### config.mk
export PLATFORM = asap7
export DESIGN_NAME = simple_axi_write_arbiter_flat
export DESIGN_NICKNAME = d
export VERILOG_FILES = /design/src/rtl/simple_axi_write_arbiter_if.sv /design/src/rtl/simple_axi_write_arbiter.sv /design/src/flat_wrapper.sv
export SDC_FILE = /design/constraint.sdc
export NUM_CORES = 1
export LEC_CHECK = 0
export ABC_AREA = 0
export BUFFER_PORTS_ARGS = -buffer_cell BUFx2_ASAP7_75t_R
export CORE_UTILIZATION = 35
export CORNER = TC
export DETAILED_ROUTE_END_ITERATION = 8
export PLACE_DENSITY = 0.72
export SETUP_SLACK_MARGIN = 10.0
export SYNTH_ARGS = -nofsm -noshare
export SYNTH_HDL_FRONTEND = slang
export SYNTH_SLANG_ARGS = --single-unit
export TNS_END_PERCENT = 50
### constraint.sdc
# times in ps, capacitances in fF
create_clock -name clk -period 350 [get_ports clk]
set_clock_uncertainty 20 [all_clocks]
set_input_delay 17.5 -clock clk [delete_from_list [all_inputs] [get_ports clk]]
set_output_delay 17.5 -clock clk [all_outputs]
set_load 5 [all_outputs]
### src/rtl/simple_axi_write_arbiter_if.sv
// Simple write-port bundle between Versat requesters, the write arbiter and the converter.
// slave = arbiter view; master = requester/converter side view.
interface simple_axi_write_arbiter_if #(
    parameter int unsigned N_REQ      = 4,
    parameter int unsigned AXI_ADDR_W = 32,
    parameter int unsigned AXI_DATA_W = 32,
    parameter int unsigned LEN_W      = 8
);
    logic [N_REQ-1:0]              req_wvalid;
    logic [N_REQ-1:0]              req_wready;
    logic [N_REQ*AXI_ADDR_W-1:0]   req_waddr;
    logic [N_REQ*AXI_DATA_W-1:0]   req_wdata;
    logic [N_REQ*AXI_DATA_W/8-1:0] req_wstrb;
    logic [N_REQ*LEN_W-1:0]        req_wlen;
    logic [N_REQ-1:0]              req_wlast;

    logic                    m_wvalid;
    logic                    m_wready;
    logic [AXI_ADDR_W-1:0]   m_waddr;
    logic [AXI_DATA_W-1:0]   m_wdata;
    logic [AXI_DATA_W/8-1:0] m_wstrb;
    logic [LEN_W-1:0]        m_wlen;
    logic                    m_wlast;

    modport slave (
        input  req_wvalid, req_waddr, req_wdata, req_wstrb, req_wlen, m_wready, m_wlast,
        output req_wready, req_wlast, m_wvalid, m_waddr, m_wdata, m_wstrb, m_wlen
    );

    modport master (
        output req_wvalid, req_waddr, req_wdata, req_wstrb, req_wlen, m_wready, m_wlast,
        input  req_wready, req_wlast, m_wvalid, m_waddr, m_wdata, m_wstrb, m_wlen
    );
endinterface

### src/rtl/simple_axi_write_arbiter.sv
// Whole-transfer write arbiter sharing one simple write port among N_REQ requesters.
// Round-robin by default; define VERSAT_WRITE_ARB_FIXED_PRIO_EN for lowest-index-wins priority.
module simple_axi_write_arbiter #(
    parameter int unsigned N_REQ      = 4,
    parameter int unsigned AXI_ADDR_W = 32,
    parameter int unsigned AXI_DATA_W = 32,
    parameter int unsigned LEN_W      = 8
) (
    input  logic                         clk,
    input  logic                         rst,
    simple_axi_write_arbiter_if.slave    bus,
    output logic [N_REQ-1:0]             grant,
    output logic                         busy
);
    localparam int unsigned IDX_W  = (N_REQ > 1) ? $clog2(N_REQ) : 1;
    localparam int unsigned STRB_W = AXI_DATA_W / 8;

    typedef enum logic [0:0] {StIdle, StOwned} state_e;

    state_e           state_q, state_d;
    logic [IDX_W-1:0] owner_q, owner_d;
    logic [IDX_W-1:0] winner;

`ifdef VERSAT_WRITE_ARB_FIXED_PRIO_EN
    always_comb begin
        winner = '0;
        for (int i = N_REQ - 1; i >= 0; i--) begin
            if (bus.req_wvalid[i]) winner = IDX_W'(i);
        end
    end
`else
    logic [IDX_W-1:0] rr_ptr_q, rr_ptr_d;
    logic [IDX_W:0]   cand;
    logic             found;

    // Search upward from rr_ptr, wrapping N_REQ-1 -> 0.
    always_comb begin
        winner = '0;
        found  = 1'b0;
        cand   = '0;
        for (int unsigned off = 0; off < N_REQ; off++) begin
            cand = {1'b0, rr_ptr_q} + (IDX_W+1)'(off);
            if (cand >= (IDX_W+1)'(N_REQ)) cand = cand - (IDX_W+1)'(N_REQ);
            if (!found && bus.req_wvalid[cand[IDX_W-1:0]]) begin
                found  = 1'b1;
                winner = cand[IDX_W-1:0];
            end
        end
    end

    always_comb begin
        rr_ptr_d = rr_ptr_q;
        if (state_q == StOwned && bus.m_wlast) begin
            rr_ptr_d = (owner_q == IDX_W'(N_REQ - 1)) ? '0 : owner_q + 1'b1;
        end
    end

    always_ff @(posedge clk or posedge rst) begin
        if (rst) rr_ptr_q <= '0;
        else     rr_ptr_q <= rr_ptr_d;
    end
`endif

    always_comb begin
        state_d = state_q;
        owner_d = owner_q;
        case (state_q)
            StIdle: begin
                if (|bus.req_wvalid) begin
                    state_d = StOwned;
                    owner_d = winner;
                end
            end
            StOwned: begin
                if (bus.m_wlast) state_d = StIdle;
            end
            default: state_d = StIdle;
        endcase
    end

    always_ff @(posedge clk or posedge rst) begin
        if (rst) begin
            state_q <= StIdle;
            owner_q <= '0;
        end else begin
            state_q <= state_d;
            owner_q <= owner_d;
        end
    end

    // Outputs depend only on registered state/owner, so no req_wvalid -> m_wvalid path in IDLE.
    always_comb begin
        grant          = '0;
        busy           = 1'b0;
        bus.m_wvalid   = 1'b0;
        bus.m_waddr    = '0;
        bus.m_wdata    = '0;
        bus.m_wstrb    = '0;
        bus.m_wlen     = '0;
        bus.req_wready = '0;
        bus.req_wlast  = '0;
        if (state_q == StOwned) begin
            grant[owner_q]          = 1'b1;
            busy                    = 1'b1;
            bus.m_wvalid            = bus.req_wvalid[owner_q];
            bus.m_waddr             = bus.req_waddr[owner_q*AXI_ADDR_W +: AXI_ADDR_W];
            bus.m_wdata             = bus.req_wdata[owner_q*AXI_DATA_W +: AXI_DATA_W];
            bus.m_wstrb             = bus.req_wstrb[owner_q*STRB_W +: STRB_W];
            bus.m_wlen              = bus.req_wlen[owner_q*LEN_W +: LEN_W];
            bus.req_wready[owner_q] = bus.m_wready;
            bus.req_wlast[owner_q]  = bus.m_wlast;
        end
    end
endmodule

### src/flat_wrapper.sv
// flat-port wrapper written by rule: the top's interface ports become plain ports
module simple_axi_write_arbiter_flat 
#(
    parameter int unsigned N_REQ      = 4,
    parameter int unsigned AXI_ADDR_W = 32,
    parameter int unsigned AXI_DATA_W = 32,
    parameter int unsigned LEN_W      = 8
)
  (clk, rst, grant, busy, bus_req_wvalid, bus_req_waddr, bus_req_wdata, bus_req_wstrb, bus_req_wlen, bus_m_wready, bus_m_wlast, bus_req_wready, bus_req_wlast, bus_m_wvalid, bus_m_waddr, bus_m_wdata, bus_m_wstrb, bus_m_wlen);
  simple_axi_write_arbiter_if #(.N_REQ(N_REQ), .AXI_ADDR_W(AXI_ADDR_W), .AXI_DATA_W(AXI_DATA_W), .LEN_W(LEN_W)) bus_i ();
  input  logic clk;
  input  logic rst;
  output logic [N_REQ-1:0] grant;
  output logic busy;
  input wire logic [$bits(bus_i.req_wvalid)-1:0] bus_req_wvalid;
  input wire logic [$bits(bus_i.req_waddr)-1:0] bus_req_waddr;
  input wire logic [$bits(bus_i.req_wdata)-1:0] bus_req_wdata;
  input wire logic [$bits(bus_i.req_wstrb)-1:0] bus_req_wstrb;
  input wire logic [$bits(bus_i.req_wlen)-1:0] bus_req_wlen;
  input wire logic [$bits(bus_i.m_wready)-1:0] bus_m_wready;
  input wire logic [$bits(bus_i.m_wlast)-1:0] bus_m_wlast;
  output wire logic [$bits(bus_i.req_wready)-1:0] bus_req_wready;
  output wire logic [$bits(bus_i.req_wlast)-1:0] bus_req_wlast;
  output wire logic [$bits(bus_i.m_wvalid)-1:0] bus_m_wvalid;
  output wire logic [$bits(bus_i.m_waddr)-1:0] bus_m_waddr;
  output wire logic [$bits(bus_i.m_wdata)-1:0] bus_m_wdata;
  output wire logic [$bits(bus_i.m_wstrb)-1:0] bus_m_wstrb;
  output wire logic [$bits(bus_i.m_wlen)-1:0] bus_m_wlen;
  assign bus_i.req_wvalid = bus_req_wvalid;
  assign bus_i.req_waddr = bus_req_waddr;
  assign bus_i.req_wdata = bus_req_wdata;
  assign bus_i.req_wstrb = bus_req_wstrb;
  assign bus_i.req_wlen = bus_req_wlen;
  assign bus_i.m_wready = bus_m_wready;
  assign bus_i.m_wlast = bus_m_wlast;
  assign bus_req_wready = bus_i.req_wready;
  assign bus_req_wlast = bus_i.req_wlast;
  assign bus_m_wvalid = bus_i.m_wvalid;
  assign bus_m_waddr = bus_i.m_waddr;
  assign bus_m_wdata = bus_i.m_wdata;
  assign bus_m_wstrb = bus_i.m_wstrb;
  assign bus_m_wlen = bus_i.m_wlen;
  simple_axi_write_arbiter #(.N_REQ(N_REQ), .AXI_ADDR_W(AXI_ADDR_W), .AXI_DATA_W(AXI_DATA_W), .LEN_W(LEN_W)) u_core (.clk(clk), .rst(rst), .bus(bus_i), .grant(grant), .busy(busy));
endmodule
Word level (Yosys, flattened, before mapping):

Cells that the tools add are included.
Widths: inputs -> output; s select.

* output and inout port bits: 90
* register bits after elaboration: 5
* bits of input ports: 312

* order comparisons: 10
* eq/ne operators: 1
* shift-type cells: 4
* bitwise operators: 3
* add/subtract/negate cells: 8
* muxes and demuxes: 36
* reductions and logical operators: 10

Operator list (count)
* $shiftx 128x8->32: 2
* $mux 32: 2
* $shiftx 32x6->8: 1
* $mux 2: 9
* $mux 4: 4
* $shiftx 16x5->4: 1
* $lt 2x3->1 const B: 5
* $mux 1: 13
* $bmux 1 s2: 5
* $ge 3x3->1 const B: 3
* $and 4x4->4: 2
* $mux 8: 1
* $sub 2x1->2 const B: 4
* $add 2x2->3 const B: 2
* $logic_and 1x1->1: 5
* $reduce_or 4->1: 1
* $add 2x1->3 const B: 1
* $ge 2x3->1 const B: 1
* $logic_not 1->1: 3
* $add 2x1->2 const B: 1
* $demux 1 s2: 1
* $eq 2x2->1 const B: 1
* $ge 2x1->1 const B: 1
* $pmux 1 s2: 1
* 2 further kinds: 2

Longest topological paths before layout:

* word-level depth: 14
* gate-level depth with buffers: 6
* mapped depth without buffers: 5

Worst setup path after synthesis:

Ideal clock, no wire load.

* path type: reg-to-output
* start: register u_core.owner_q[1]
* end: output bus_m_wdata[20]
* stages on the path, launching flop included: 7
* arrival time: 236.0 ps
* path slack: 76.5 ps
* required time: 312.5 ps
* path through: DFFASRHQNx1 BUFx6f BUFx4f AND2x2 AO21x1 OR2x2 OA211x2

* cells in the longest elaborated chain, start to end: 2

Ends and longest elaborated chain
* from (decl): RTL line simple_axi_write_arbiter.sv:21 `logic [IDX_W-1:0] owner_q, owner_d;`
* from (signal assigned): RTL line simple_axi_write_arbiter.sv:87 `owner_q <= owner_d;`
* $shiftx 128x8->32: RTL line simple_axi_write_arbiter.sv:107 `bus.m_wdata = bus.req_wdata[owner_q*AXI_DATA_W +: AXI_DATA_W];`
* $mux 32: RTL line simple_axi_write_arbiter.sv:102 `if (state_q == StOwned) begin`
* to (decl): RTL line flat_wrapper.sv:26 `output wire logic [$bits(bus_i.m_wdata)-1:0] bus_m_wdata;`

No other way between the ends.

Worst setup path in the final report:

* start: register u_core.owner_q[1]
* end: output bus_m_waddr[5]

* cells in the longest elaborated chain, start to end: 2

Ends and longest elaborated chain
* $shiftx 128x8->32: RTL line simple_axi_write_arbiter.sv:106 `bus.m_waddr = bus.req_waddr[owner_q*AXI_ADDR_W +: AXI_ADDR_W];`
* $mux 32: RTL line simple_axi_write_arbiter.sv:102
* to (decl): RTL line flat_wrapper.sv:25 `output wire logic [$bits(bus_i.m_waddr)-1:0] bus_m_waddr;`

No other way between the ends.

==> out/summary.txt <==
status: complete, no violations
Max Cap Violations: 0
Switch Pwr: 0.000907 W
Comb power frac: 96.4%
synth warn: 1
CTS tree: built
Die Area: 209 sq um
Port-buffer cells: 401
Pwr Total: 0.00188 W
global-route wire length before repair: 3350 um
ranking of synthesized cells by area: AND2x2, AO21x1, OA211x2
delay of the slowest cell on the worst path: 58 ps
initial drt markers: 152
Synth top cells by count: AND2x2, AO21x1, OA211x2
CTS Buffer Depth: 2
Area growth syn-to-layout: 61.6%
Post-Synthesis Cells: 580
Num CTS Buffers: 3
crit path DAT: 309 ps
Cell Pwr Density: 21400 mW/mm^2
die height: 14.4 um
Slew @ Worst Pin: 119 ps
Std-Cell Core Area: 150 sq um
Async SR Flop Fraction: 100%
Lkg Pwr: 83.9 nW
ANT nets after route: 0
FP Rows: 45
cell with the most instances after synthesis: AND2x2
largest net degree at the start of global routing: 84
fmax: 2880 MHz
Final period util: 99.1%
Final Max Tran Viols: 0
Clk network pwr share: 1.3%
type of the worst setup path: reg -> out
Relative slew margins: 62.7%
worst-skew pair later-pin latency: 45 ps
Vias: 7126
VDD IR max: 5.34 mV
Final Critical Period: 347 ps
WL per Instance: 2.25 um
Inserted Diodes: 0
Inst Count DP: 1028
ys flop type: DFFASRHQNx1
vias in the first global route: 6333
DRC Markers: 0
Initial Util: 36.1%
ratio of cells with drive above 1 in the final layout: 79.7%
H-tree levels: 1
io pins: 402
CP Data Required Time: 313 ps
hpwl dp: 1820 um
Hold Crit Class: in -> async
Final Hold Fails: 0
nets: 1263
fin cells: 1040
Total GRT Usage: 12.4%
share of the synthesized area in the top cell type: 26.1%
slowest stage cell, crit path: DFFASRHQNx1
Setup violations, final: 0
crit path max fanout: 40
cell taking the most area after synthesis: AND2x2
sequential share of the synthesized area: 3.50%
total grt overflow: 0
internal power: 0.000969 W
FF+latch count, synth: 5
syn_area_per_cell: 0.0935 sq um
Total Routed Length: 2340 um
clk sinks: 5
share of power burned in registers: 2.2%
Clock Tree Root: BUFx4
Placer Congestion: 0.644
chip width: 14.4 um
RSZ-0062 raised after global routing: yes
CP endpoint kind: primary output
synth unique cells: 24
CP startpoint kind: register
worst path cell trace: BUFx6f, BUFx16f, AND2x2, AO21x1, OR2x2, OA211x2, BUFx2
drt pass-1 iters: 4
Synth Cell Area: 54.2 sq um
switching share of total power: 48.3%
DR vias/cell: 6.85
clock-pin slew on the worst setup and hold paths: 11 ps
-- metal layers --
metal	track usage [%]	share of wire, %	wire length [um]
M7	0	0	0
M6	0	0	0
M5	9.53	14	322
M4	6.00	15	355
M3	20.2	40	925
M2	26.2	31	734
-- what timing repair did --
| item | 4_1_cts | 5_1_grt |
|---|---|---|
| hold endpoints to repair | 7 | 0 |
| endpoints found under the setup margin | 77 | 77 |
| gates resized for setup | 8 | 86 |
| hold buffers | 5 | 0 |
| cloned | 1 | 1 |
| setup buffers | 1 | 0 |
| pin swaps | 0 | 23 |
-- flip-flops by register name (all words and copies together) (netlist names) --
register / cells
u_core.state_q: 1
u_core.rr_ptr_q: 2
u_core.owner_q: 2
-- worst max-delay path: cells and delay by family, from the launching register on --
kind / cells / cell delay [ps]
flops: 1 / 58
buf+inv: 3 / 82
compound gates: 2 / 56
simple gates: 2 / 54
-- cells by family (layout without fill, tap and decap cells) --
kind of cell              count (synthesis)  after routing  synth area share (%)
buffers and inverters                    71            437                  10.2
AOI/OAI and AO/OA                       248            248                  44.9
and+or+nand+nor                         254            254                  41.1
other                                     1              5                0.0807
DFF                                       5              5                  3.50
xor gates and xnor gates                  1              1                 0.296
-- power by group through the flow --
stage	Sequential [W]	Clock, W	Combinational [W]
floorplan	0.0000419	0	0.00139
global placement	0.0000442	0	0.00167
detailed placement	0.0000444	0	0.00167
CTS	0.0000414	0.0000253	0.00170
global route	0.0000422	0.0000266	0.00187
finish	0.0000415	0.0000252	0.00181
-- worst paths after layout --
| kind | start | to | slack (ps) | cells past startpoint |
|---|---|---|---|---|
| setup / recovery | u_core.owner_q[1]$_DFFE_PP0P_ | bus_m_waddr[5] | 3 | 7 |
| setup reg to reg | u_core.rr_ptr_q[1]$_DFFE_PP0P_ | u_core.owner_q[0]$_DFFE_PP0P_ | 103 | 5 |
| hold reg to reg | u_core.state_q$_DFF_PP0_ | u_core.state_q$_DFF_PP0_ | 48 | 1 |
| max in group asynchronous | rst | u_core.owner_q[0]$_DFFE_PP0P_ | 291 | 5 |
| hold / removal | rst | u_core.state_q$_DFF_PP0_ | 3 | 5 |
| min in group clk | bus_req_wvalid[3] | u_core.owner_q[0]$_DFFE_PP0P_ | 9 | 4 |
-- layout make-up --
| type | instances | area, sq um |
|---|---|---|
| Tie cell | 5 | 0.219 |
| Tap cell | 90 | 2.62 |
| Inverter | 10 | 0.525 |
| Multi-Input combinational cell | 503 | 48.0 |
| Sequential cell | 5 | 1.90 |
| Clock buffer | 4 | 0.379 |
| Fill cell | 918 | 62.7 |
| Timing Repair Buffer | 423 | 33.9 |
-- cell usage in the layout (no fill, tap or decap), types with 2 or more instances in the layout --
| cell | n |
|---|---|
| OAI21x1 | 2 |
| OA211x2 | 79 |
| AND3x2 | 2 |
| BUFx4 | 4 |
| OR4x1 | 2 |
| BUFx3 | 5 |
| BUFx2 | 387 |
| TIEHIx1 | 5 |
| AND2x2 | 140 |
| AO21x1 | 159 |
| NAND2x1 | 5 |
| INVx2 | 2 |
| BUFx6f | 24 |
| INVx1 | 7 |
| OR3x1 | 3 |
| OR2x2 | 78 |
| DFFASRHQNx1 | 5 |
| BUFx12f | 3 |
| OA21x2 | 4 |
| AND2x4 | 22 |
| AND3x1 | 2 |
-- metrics by stage --
| step | util [%] | setup TNS [ps] | cell area [sq um] | worst slack (ps) | hold slack, ps |
|---|---|---|---|---|---|
| 4_1_cts | 56.2 | 0 | 84.4 | 6.89 | 3.28 |
| 3_3_place_gp | 55.3 | 0 | 83.0 | 27.6 | 5.95 |
| 5_1_grt | 58.3 | -83.3 | 87.6 | -5.83 | 5.62 |
| 6_report | 58.3 | 0 | 87.6 | 3.12 | 3.00 |
| 2_1_floorplan | - | 0 | 54.4 | 76.5 | -13.0 |
| 3_5_place_dp | 55.3 | 0 | 83.0 | 30.4 | 6.62 |
Note: power is estimated with default switching activity, not from simulation.
